<file path="config.mk">
export PLATFORM = asap7
export DESIGN_NAME = nibble_mul_seq
export DESIGN_NICKNAME = d
export VERILOG_FILES = /design/src/rtl/nibble_mul_seq_pkg.sv /design/src/rtl/vedic_4bit.sv /design/src/rtl/nibble_mul_seq.sv
export SDC_FILE = /design/constraint.sdc
export NUM_CORES = 1
export LEC_CHECK = 0
export BUFFER_PORTS_ARGS = -buffer_cell BUFx2_ASAP7_75t_R
export CAP_MARGIN = 20
export CORE_ASPECT_RATIO = 1.4
export CORE_MARGIN = 1
export CORE_UTILIZATION = 60
export CORNER = TC
export CTS_CLUSTER_SIZE = 40
export DETAILED_ROUTE_END_ITERATION = 7
export PLACE_DENSITY_LB_ADDON = 0.25
export SLEW_MARGIN = 20
export SYNTH_ARGS = -nofsm -noshare
export SYNTH_HDL_FRONTEND = slang
export SYNTH_SLANG_ARGS = --single-unit
</file>
<file path="constraint.sdc">
# times in ps, capacitances in fF
create_clock -name clk -period 2340 [get_ports clk]
set_clock_uncertainty 20 [all_clocks]
set_input_delay 468 -clock clk [delete_from_list [all_inputs] [get_ports clk]]
set_output_delay 468 -clock clk [all_outputs]
set_load 1 [all_outputs]
</file>
<file path="src/rtl/nibble_mul_seq_pkg.sv">
// Shared types for the sequential nibble multiplier: FSM encoding, nibble width,
// default sizing and the 2x2 vedic cell used inside vedic_4bit.
package nibble_mul_seq_pkg;

  localparam int NIB           = 4;
  localparam int W_DEF         = 8;
  localparam int ACC_GUARD_DEF = 8;

  typedef enum logic [1:0] {
    IDLE = 2'd0,
    CALC = 2'd1,
    DONE = 2'd2
  } state_t;

  typedef struct packed {
    logic [NIB-1:0] a;
    logic [NIB-1:0] b;
  } nib_pair_t;

  // Urdhva-tiryagbhyam 2x2 cell: vertical and crosswise products with half adders.
  function automatic logic [3:0] vedic2(input logic [1:0] x, input logic [1:0] y);
    logic t1, t2, c, h;
    t1 = x[1] & y[0];
    t2 = x[0] & y[1];
    c  = t1 & t2;
    h  = x[1] & y[1];
    return {h & c, h ^ c, t1 ^ t2, x[0] & y[0]};
  endfunction

endpackage

</file>
<file path="src/rtl/vedic_4bit.sv">
// Combinational 4x4 unsigned vedic multiplier built from four 2x2 cells.
module vedic_4bit
  import nibble_mul_seq_pkg::*;
(
  input  logic [3:0] a,
  input  logic [3:0] b,
  output logic [7:0] p
);

  logic [3:0] q0, q1, q2, q3;
  logic [5:0] mid;

  assign q0 = vedic2(a[1:0], b[1:0]);
  assign q1 = vedic2(a[3:2], b[1:0]);
  assign q2 = vedic2(a[1:0], b[3:2]);
  assign q3 = vedic2(a[3:2], b[3:2]);

  // Cross terms plus the carry-out half of q0; max 9+9+3 fits in 6 bits.
  assign mid = {2'b00, q1} + {2'b00, q2} + {4'b0000, q0[3:2]};
  assign p   = {({q3, 2'b00} + mid), q0[1:0]};

endmodule

</file>
<file path="src/rtl/nibble_mul_seq.sv">
// Sequential WxW unsigned multiplier: one nibble pair per cycle through a single
// vedic_4bit. Optional running-sum mode via `define NIBBLE_MUL_ACCUMULATE_EN.
module nibble_mul_seq
  import nibble_mul_seq_pkg::*;
#(
  parameter int W         = W_DEF,
  parameter int ACC_GUARD = ACC_GUARD_DEF,
`ifdef NIBBLE_MUL_ACCUMULATE_EN
  localparam int PW       = 2*W + ACC_GUARD
`else
  localparam int PW       = 2*W
`endif
) (
  input  logic          clk,
  input  logic          rst_n,
  input  logic          in_valid,
  output logic          in_ready,
  input  logic [W-1:0]  a,
  input  logic [W-1:0]  b,
  output logic          out_valid,
  input  logic          out_ready,
  output logic [PW-1:0] product,
`ifdef NIBBLE_MUL_ACCUMULATE_EN
  input  logic          acc_clr,
`endif
  output logic          busy
);

  localparam int N  = W / NIB;
  localparam int IW = (N > 1) ? $clog2(N) : 1;
  localparam logic [IW-1:0] LAST = IW'(N - 1);

  generate
    if ((W % NIB) != 0 || W < NIB || ACC_GUARD < 0) begin : g_bad_cfg
      initial begin
        $display("nibble_mul_seq: W=%0d must be a multiple of 4 and >= 4", W);
        $finish;
      end
    end
  endgenerate

  state_t        state;
  logic [W-1:0]  a_reg, b_reg;
  logic [IW-1:0] i, j;
  logic [PW-1:0] acc;

  logic [N-1:0][NIB-1:0] a_n, b_n;
  nib_pair_t             np;
  logic [7:0]            pp;
  logic [IW:0]           ij;
  logic [PW-1:0]         pp_sh, acc_next;

  assign a_n  = a_reg;
  assign b_n  = b_reg;
  assign np.a = a_n[i];
  assign np.b = b_n[j];

  vedic_4bit u_vedic (
    .a (np.a),
    .b (np.b),
    .p (pp)
  );

  // Partial product weight is 16^(i+j); the sum cannot exceed 2W bits.
  assign ij       = {1'b0, i} + {1'b0, j};
  assign pp_sh    = PW'(pp) << (NIB * int'(ij));
  assign acc_next = acc + pp_sh;

  always_ff @(posedge clk or negedge rst_n) begin
    if (!rst_n) begin
      state     <= IDLE;
      in_ready  <= 1'b1;
      out_valid <= 1'b0;
      busy      <= 1'b0;
      product   <= '0;
      a_reg     <= '0;
      b_reg     <= '0;
      i         <= '0;
      j         <= '0;
      acc       <= '0;
    end else begin
      case (state)
        IDLE: begin
          if (in_valid) begin
            a_reg    <= a;
            b_reg    <= b;
            i        <= '0;
            j        <= '0;
            state    <= CALC;
            in_ready <= 1'b0;
            busy     <= 1'b1;
`ifndef NIBBLE_MUL_ACCUMULATE_EN
            acc      <= '0;
`endif
          end
`ifdef NIBBLE_MUL_ACCUMULATE_EN
          // Clear applies with or without a new accept, so clr+valid yields the new product alone.
          if (acc_clr) acc <= '0;
`endif
        end
        CALC: begin
          acc <= acc_next;
          if (j == LAST) begin
            j <= '0;
            if (i == LAST) begin
              i         <= '0;
              state     <= DONE;
              out_valid <= 1'b1;
              product   <= acc_next;
            end else begin
              i <= i + 1'b1;
            end
          end else begin
            j <= j + 1'b1;
          end
        end
        DONE: begin
          if (out_ready) begin
            state     <= IDLE;
            out_valid <= 1'b0;
            busy      <= 1'b0;
            in_ready  <= 1'b1;
          end
        end
        default: begin
          state     <= IDLE;
          out_valid <= 1'b0;
          busy      <= 1'b0;
          in_ready  <= 1'b1;
        end
      endcase
    end
  end

endmodule

</file>
==> results of run 1 <==
[worst reg2reg max path: cells and delay by family, from the launching register on]
family	cells	stage delay, ps
and+or+nand+nor	5	156
adders and majority gates	3	225
AOI/OAI and AO/OA	8	243
xor gates and xnor gates	2	66
DFF	1	113
buffers and inverters	2	55
[area by class of cell]
class,count,share of cell area [%]
Multi-Input combinational cell,318,52.4
Sequential cell,55,30.9
Timing Repair Buffer,41,4.50
Tap cell,86,3.72
Tie cell,55,3.57
Inverter,48,3.22
Clock buffer,6,1.02
Clock inverter,2,0.648
[cell usage in the layout (no fill, tap or decap), types with 2 or more instances in the layout]
master	Yosys	layout
DFFASRHQNx1	55	55
TIEHIx1	1	55
INVx1	44	44
AO21x1	43	43
BUFx2	13	38
NOR2x1	33	33
NAND2x1	29	29
AND2x2	28	28
OA21x2	21	21
XNOR2x2	18	18
OR2x2	16	16
OR3x1	15	15
OAI22x1	14	14
AND3x1	12	12
AOI21x1	11	11
MAJx2	10	10
OR4x1	7	7
XNOR2x1	7	7
FAx1	7	7
OAI21x1	6	6
OA211x2	5	5
XOR2x2	5	5
BUFx4	0	5
OA31x2	4	4
AO32x1	4	4
INVx2	3	3
AOI22x1	3	3
NOR3x1	3	3
BUFx3	1	3
OR5x1	2	2
AO221x1	2	2
[flip-flops by register name (all words and copies together) (netlist names)]
name	flops
a_n	8
acc	16
b_n	8
busy	1
i	1
in_ready	1
j	1
out_valid	1
product	16
state	2
[synth_stat cells (2+ instances only)]
library cell | number | area share [%]
AND2x2 | 28 | 4.1
AND3x1 | 12 | 1.8
AO21x1 | 43 | 6.3
AO221x1 | 2 | 0.49
AO32x1 | 4 | 0.78
AOI21x1 | 11 | 2.1
AOI22x1 | 3 | 0.73
BUFx2 | 13 | 1.6
BUFx6f | 3 | 0.73
DFFASRHQNx1 | 55 | 35
FAx1 | 7 | 2.4
INVx1 | 44 | 3.2
INVx2 | 3 | 0.29
MAJx2 | 10 | 2.2
NAND2x1 | 29 | 4.2
NOR2x1 | 33 | 4.8
NOR3x1 | 3 | 0.80
OA211x2 | 5 | 0.97
OA21x2 | 21 | 3.6
OA31x2 | 4 | 1.5
OAI21x1 | 6 | 1.2
OAI22x1 | 14 | 3.4
OR2x2 | 16 | 2.3
OR3x1 | 15 | 2.2
OR4x1 | 7 | 1.2
OR5x1 | 2 | 0.39
XNOR2x1 | 7 | 2.0
XNOR2x2 | 18 | 4.8
XOR2x2 | 5 | 1.3
[stage by stage]
stage | hold slack, ps | worst slack (ps) | util (%) | instances
after CTS | 38.0 | 1448 | 69.4 | 611
after floorplan | 35.8 | 1551 | - | 493
after global placement | 38.0 | 1467 | 68.3 | 603
after detailed placement | 38.8 | 1451 | 68.3 | 603
after global routing | 39.5 | 1419 | 69.4 | 611
final | 38.3 | 1444 | 69.4 | 611
[path summary, 6_finish.rpt]
kind	end	slack, ps
max in group asynchronous	in_ready	1796
min	acc[1]	38
min reg2reg	acc[1]	38
max reg2reg	acc[15]	1444
min in group asynchronous	product[4]	424
max	acc[15]	1444
[kinds of logic (layout without fill, tap and decap cells)]
logic type	after synthesis	after routing	share of synthesized area [%]
flip-flops	55	55	34.8
adder cells (fa/ha/maj)	17	17	4.58
XOR/XNOR	30	30	8.20
other	1	55	0.0730
AO/OA/AOI/OAI	120	120	22.9
AND/OR/NAND/NOR	151	151	23.3
buffers and inverters	65	97	6.08
[metal layers]
layer	up-vias	GRT usage, %	part of all wire (%)
M1	1579	-	-
M2	2238	18.4	31
M5	0	2.04	2.2
M4	36	2.20	7.5
M3	232	22.9	60
M6	0	0	0
M7	-	0	0
==> impl_metrics.env, run 1 <==
export IMPL_status="complete, no violations"
export IMPL_whs_path_depth=1
export IMPL_cp_start_kind="register"
export IMPL_cts_root_buf="BUFx4"
export IMPL_crit_type="reg2reg"
export IMPL_cts_tree="done"
export IMPL_initial_core_util_pct=61.6
export IMPL_cts_repair_resized=0
export IMPL_synth_area_um2=59.9
export IMPL_grt_pass1_wl_um=1810
export IMPL_path_cells="INVx3 -> AO21x1 -> OR2x2 -> XNOR2x1 -> INVx2 -> FAx1 -> FAx1 -> FAx1 -> NAND2x1 -> OA31x2 -> OA21x2 -> XNOR2x2 -> OR2x2 -> AO21x1 -> AO21x1 -> OA21x2 -> AO221x1 -> AND3x1 -> OR4x1 -> OAI22x1"
export IMPL_crit_path_end_kind="register"
export IMPL_die_h_um=13.8
export IMPL_wl_um=1090
export IMPL_vias=4085
export IMPL_dpl_instance_area_um2=66.3
export IMPL_synth_warnings=1
export IMPL_hold_viol_final=0
export IMPL_final_area_um2=67.5
export IMPL_relSlewSlack_pct=45.2
export IMPL_first_pass_iters=4
export IMPL_final_nets=551
export IMPL_die_w_um=10.4
export IMPL_die_area_um2=144
export IMPL_layout_drive_gt1_share_pct=32.2
export IMPL_clock_fmax_mhz=1120
export IMPL_slowest_stage="DFFASRHQNx1"
export IMPL_tightest_slew_ps=175
export IMPL_path_clk_slew_ps=32
export IMPL_cp_top_family="compound AO/OA/AOI/OAI gates"
export IMPL_arrival_ps=917
export IMPL_drc=0
export IMPL_place_gp_congestion=0.573
export IMPL_fin_crit_sh_pct=38.3
export IMPL_crit_cells=20
export IMPL_insertion_delay_ps=61
export IMPL_area_delta_synth_final_pct=12.6
export IMPL_multiInputGateArea_um2=35.4
export IMPL_m2_length_um=335
export IMPL_crit_buf_inv=2
export IMPL_r2r_cells=20
export IMPL_track_usage_pct=9.49
export IMPL_wl_per_cell_um=1.79
export IMPL_fillCellCount=499
export IMPL_crit_path_start="j"
export IMPL_avgSynthCellArea_um2=0.136
export IMPL_synth_distinct_cells=45
export IMPL_drt_initial_drc_count=136
export IMPL_wl_m4_um=82
export IMPL_maxSlewViolCount=0
export IMPL_post_route_min_period_ps=896
export IMPL_fin_tns_setup_ps=0
export IMPL_routed_via_density=6.69
export IMPL_synth_seq_cells=55
export IMPL_hold_buffers=0
export IMPL_hpwl_um=873
export IMPL_core_area_um2=97.2
export IMPL_postCtsSetupBuffers=0
export IMPL_min_path_type="reg2reg"
export IMPL_grt_max_degree=56
export IMPL_hold_path_startpoint="acc[1]"
export IMPL_ys_seq_area_share_pct=34.8
export IMPL_worstPathRequired_ps=2361
export IMPL_grt_pass1_vias=3914
export IMPL_rsz0062_at_grt="no"
export IMPL_io_pin_count=39
export IMPL_clock_path_buffers=2
export IMPL_wl_m3_um=650
export IMPL_grt_overflow_total=0
export IMPL_diodes=0
export IMPL_synthCells=439
export IMPL_antenna_left=0
export IMPL_maxCapViolCount=0
export IMPL_rows=43
export IMPL_cts_made_buffers=5
export IMPL_synthFlopType="DFFASRHQNx1"
export IMPL_setup_viol=0
export IMPL_cts_sinks=55
export IMPL_synthArstFlopShare_pct=100
export IMPL_r2r_start="j"
export IMPL_seqCellArea_um2=20.8
export IMPL_port_buffers=38
export IMPL_crit_fanout=14
export IMPL_critPathMaxStageDelay_ps=113
export IMPL_cts_max_level=2
Power of run 1 is left out: the tool's default activity adds up to more than one toggle a clock period on the data nets, which glitch-free logic cannot reach.
==> inputs of run 2 (changes only) <==
Settings changed: ABC_AREA set to 1.
Clock period 2340 ps to 940 ps, I/O delays scaled along.
==> run 2 against run 1 <==
Non-clock buffer count shrank 1; critical path depth shrank 2; via count grew 6.0%; first-iteration DRC count shrank 33%; global-route usage shrank 0.062 points; utilization shrank 0.90 points; synthesized cell count grew 19%; final area grew 8.6%; fmax grew 10%; die area grew 8.4%; critical path type unchanged; largest cell class unchanged.
==> impl_metrics.env, run 2 <==
export IMPL_fin_crit_sh_pct=86.5
export IMPL_grt_overflow_total=0
export IMPL_grt_max_degree=56
export IMPL_status="complete, no violations"
export IMPL_io_pin_count=39
export IMPL_arrival_ps=838
export IMPL_cts_made_buffers=5
export IMPL_initial_core_util_pct=61.7
export IMPL_cts_sinks=55
export IMPL_cp_start_kind="register"
export IMPL_cts_tree="done"
export IMPL_largestRegisters="acc: 16 flops, product: 16 flops"
export IMPL_wl_per_cell_um=1.65
export IMPL_yosysTopAreaCell="DFFASRHQNx1"
export IMPL_clock_fmax_mhz=1230
export IMPL_die_h_um=14.4
export IMPL_grt_pass1_wl_um=1940
export IMPL_final_common_cell="INVx1"
export IMPL_hold_buffers=0
export IMPL_synthArstFlopShare_pct=100
export IMPL_clock_path_buffers=2
export IMPL_place_gp_congestion=0.583
export IMPL_postCtsSetupBuffers=0
export IMPL_r2r_cells=18
export IMPL_tightest_slew_ps=203
export IMPL_rows=45
export IMPL_grt_pass1_vias=4225
export IMPL_crit_fanout=17
export IMPL_whs_path_depth=1
export IMPL_rsz0062_at_grt="no"
export IMPL_routed_via_density=6.18
export IMPL_die_area_um2=157
export IMPL_hpwl_um=956
export IMPL_first_pass_iters=6
export IMPL_mostFrequentLayoutCells="INVx1, NOR2x1, DFFASRHQNx1, TIEHIx1, NAND2x1"
export IMPL_diodes=0
export IMPL_yosysMostFrequentCell="INVx1"
export IMPL_min_path_type="reg2reg"
export IMPL_setup_viol=0
export IMPL_drc=0
export IMPL_fin_tns_setup_ps=0
export IMPL_layout_drive_gt1_share_pct=22.0
export IMPL_maxSlewViolCount=0
export IMPL_post_route_min_period_ps=813
export IMPL_netlist_top_cells_count="INVx1, NOR2x1, DFFASRHQNx1, NAND2x1, AO21x1"
export IMPL_port_buffers=38
export IMPL_relSlewSlack_pct=36.5
export IMPL_cts_repair_resized=0
export IMPL_ys_seq_area_share_pct=31.6
export IMPL_antenna_left=0
export IMPL_synthCells=523
export IMPL_crit_path_end_kind="register"
export IMPL_cts_root_buf="BUFx4"
export IMPL_worstPathRequired_ps=965
export IMPL_die_w_um=10.9
export IMPL_path_clk_slew_ps=32
export IMPL_track_usage_pct=9.42
export IMPL_core_area_um2=107
export IMPL_drt_initial_drc_count=91
export IMPL_crit_type="reg2reg"
export IMPL_hold_viol_final=0
export IMPL_synth_area_um2=66.0
export IMPL_avgSynthCellArea_um2=0.126
export IMPL_synth_seq_cells=55
export IMPL_synth_top_area_share_pct=31.6
export IMPL_final_nets=636
export IMPL_area_delta_synth_final_pct=11.0
export IMPL_synth_distinct_cells=35
export IMPL_cts_max_level=2
export IMPL_synthTopCellsByArea="DFFASRHQNx1, NOR2x1, NAND2x1, OAI21x1, INVx1"
export IMPL_wl_um=1160
export IMPL_vias=4329
export IMPL_synthFlopType="DFFASRHQNx1"
export IMPL_maxCapViolCount=0
export IMPL_insertion_delay_ps=60
export IMPL_synth_warnings=1
run 2: area by class of cell:
type	instances	area [µm²]
fillers	587	33.7
well taps	90	2.62
flip-flops and latches	55	20.8
repair buffers	40	2.95
clock buffers	6	0.583
inverters	98	4.40
multi-input cells	354	39.1
clock inverters	2	0.394
tie cells	55	2.41
run 2: metal layers:
metal | track usage [%] | routed length (µm) | vias to the layer above
M7 | 0 | 0 | -
M6 | 0 | 0 | 0
M5 | 2.11 | 31 | 0
M4 | 1.92 | 75 | 34
M3 | 23.6 | 706 | 215
M2 | 17.2 | 342 | 2345
M1 | - | - | 1735
run 2: worst max-delay path, cell delays in order, from the launching register on:
cell and delay (ps):
DFFASRHQNx1 126, NAND2x1 43, OAI21x1 32, NOR2x1 33, XNOR2x2 50, FAx1 80
FAx1 53, FAx1 98, AO32x1 51, INVx1 15, AND2x2 24, NOR2x1 12
INVx1 26, NOR2x2 25, AOI21x1 28, NAND2x2 16, XOR2x1 29, NOR2x1 13
AO21x2 20
run 2: path summary, 6_finish.rpt:
path | slack (ps) | startpoint | end
worst max-delay path | 127 | j | product[10]
worst min-delay path | 37 | in_ready | in_ready
worst max register to register | 127 | j | product[10]
worst min register to register | 37 | in_ready | in_ready
max in group asynchronous | 661 | rst_n | in_ready
min in group asynchronous | 130 | rst_n | acc[13]
run 2: cells by family after synthesis:
group           count (synthesis)  synth area share [%]
simple gates                  192                  29.7
compound gates                130                  21.3
buf+inv                       113                  9.13
flops                          55                  31.6
xor+xnor                       23                  5.66
fa+ha+maj                       9                  2.56
other cells                     1                0.0663
run 2: stage by stage:
stage	cells	hold slack, ps	utilization (%)	setup WS (ps)	area (µm²)
5_1_grt	700	39.3	68.5	93.2	73.3
3_5_place_dp	692	38.5	67.6	131	72.3
6_report	700	37.4	68.5	127	73.3
2_1_floorplan	577	36.4	-	255	68.4
3_3_place_gp	692	38.3	67.6	155	72.3
4_1_cts	700	37.3	68.5	128	73.3
Power of run 2 is left out for the same reason.
==> inputs of run 3 (changes only) <==
Settings changed: CORE_UTILIZATION 60 to 61.
==> run 3 against run 2 <==
Final cell count unchanged; critical endpoint unchanged; sequential cell count unchanged; global-route usage up 0.32 points; utilization up 0.24 points; final area down 0.26%; register-to-register slack worse by 2 ps; largest cell class unchanged.
==> impl_metrics.env, run 3 (synthesis gave the netlist of run 2 again) <==
export IMPL_io_pin_count=39
export IMPL_cts_root_buf="BUFx4"
export IMPL_wl_m3_um=700
export IMPL_hold_buffers=0
export IMPL_m2_length_um=342
export IMPL_fin_crit_sh_pct=86.6
export IMPL_critPathMaxStageDelay_ps=133
export IMPL_fin_hold_ws_ps=37.4
export IMPL_wl_um=1160
export IMPL_cts_sinks=55
export IMPL_instances_no_fill=700
export IMPL_track_usage_pct=9.74
export IMPL_area_delta_synth_final_pct=10.8
export IMPL_grt_max_degree=56
export IMPL_relSlewSlack_pct=39.8
export IMPL_die_w_um=10.8
export IMPL_crit_type="reg2reg"
export IMPL_seqCellArea_um2=20.8
export IMPL_drc=0
export IMPL_wl_per_cell_um=1.65
export IMPL_arrival_ps=840
export IMPL_maxSlewViolCount=0
export IMPL_cts_tree="done"
export IMPL_slowest_stage="DFFASRHQNx1"
export IMPL_grt_pass1_vias=4262
export IMPL_fillCellCount=589
export IMPL_setup_viol=0
export IMPL_cp_start_kind="register"
export IMPL_diodes=0
export IMPL_clock_fmax_mhz=1230
export IMPL_final_common_cell="INVx1"
export IMPL_maxCapViolCount=0
export IMPL_crit_fanout=18
export IMPL_min_path_type="reg2reg"
export IMPL_path_clk_slew_ps=32
export IMPL_multiInputGateArea_um2=39.1
export IMPL_grt_overflow_total=0
export IMPL_die_area_um2=154
export IMPL_die_h_um=14.3
export IMPL_rows=45
export IMPL_first_pass_iters=2
export IMPL_fin_tns_setup_ps=0
export IMPL_path_cells="NAND2x1 -> OAI21x1 -> NOR2x2 -> XNOR2x2 -> FAx1 -> FAx1 -> FAx1 -> AO32x1 -> INVx1 -> AND2x2 -> NOR2x1 -> INVx1 -> NOR2x2 -> AOI21x1 -> NAND2x2 -> XOR2x1 -> NOR2x1 -> AO21x2"
export IMPL_postCtsSetupBuffers=0
export IMPL_status="complete, no violations"
export IMPL_drt_initial_drc_count=48
export IMPL_core_area_um2=106
export IMPL_initial_core_util_pct=62.1
export IMPL_worstPathRequired_ps=966
export IMPL_crit_path_end_kind="register"
export IMPL_mostFrequentLayoutCells="INVx1, NOR2x1, DFFASRHQNx1, TIEHIx1, NAND2x1"
export IMPL_place_gp_congestion=0.590
export IMPL_cts_max_level=2
export IMPL_grt_pass1_wl_um=1950
export IMPL_dp_cells=692
export IMPL_post_route_min_period_ps=814
export IMPL_antenna_left=0
export IMPL_routed_via_density=6.34
export IMPL_clock_path_buffers=2
export IMPL_port_buffers=38
export IMPL_tightest_slew_ps=193
export IMPL_wl_m4_um=73
export IMPL_layout_drive_gt1_share_pct=22.0
export IMPL_largestRegisters="acc: 16 flops, product: 16 flops"
export IMPL_cts_made_buffers=5
export IMPL_final_nets=636
export IMPL_rsz0062_at_grt="no"
export IMPL_cts_repair_resized=0
export IMPL_insertion_delay_ps=61
export IMPL_cp_common_cell="FAx1"
export IMPL_hold_viol_final=0
export IMPL_hpwl_um=974
export IMPL_vias=4440
==> run 3: changes by cell type in the layout (fill, tap and decap cells not counted) <==
cell / previous run / this run
INVx6: 0 / 1
INVx3: 1 / 0
INVx4: 0 / 1
CKINVDCx5p33: 1 / 0
==> run 3: worst paths after layout <==
| path | slack (ps) | endpoint | cells after the start | startpoint |
|---|---|---|---|---|
| worst min-delay path | 37 | in_ready | 1 | in_ready |
| worst min register to register | 37 | in_ready | 1 | in_ready |
| worst max-delay path | 126 | product[10] | 18 | i |
| max in group asynchronous | 665 | in_ready | 2 | rst_n |
| worst max register to register | 126 | product[10] | 18 | i |
| min in group asynchronous | 132 | product[15] | 2 | rst_n |
==> run 3: final cells by class <==
class                      instances  area share [%]
inverter                          98            6.02
tap                               90            3.59
sequential                        55            28.5
clock buffer                       6           0.798
tie                               55            3.29
multi-input combinational        354            53.5
clock inverter                     2           0.279
timing repair buffer              40            4.03
==> run 3: metrics by stage <==
| stage | area [µm²] | setup slack [ps] | utilization (%) |
|---|---|---|---|
| 2_1_floorplan | 68.4 | 255 | - |
| 3_3_place_gp | 72.3 | 156 | 68.0 |
| 3_5_place_dp | 72.3 | 134 | 68.0 |
| 4_1_cts | 73.1 | 128 | 68.8 |
| 5_1_grt | 73.1 | 90.7 | 68.8 |
| 6_report | 73.1 | 126 | 68.8 |
==> run 3: critical path, delay by kind of cell (launching register included) <==
family,cells,cell delay [ps]
simple gates,7,154
buf+inv,2,39
compound gates,4,136
xor+xnor,2,77
fa+ha+maj,3,234
flops,1,133
==> run 3: layer usage <==
layer	GRT usage, %	part of all wire, %
M4	1.97	6.3
M6	0	0
M3	23.3	61
M5	2.52	3.3
M7	0	0
M2	18.6	30
Power of run 3 is left out for the same reason.
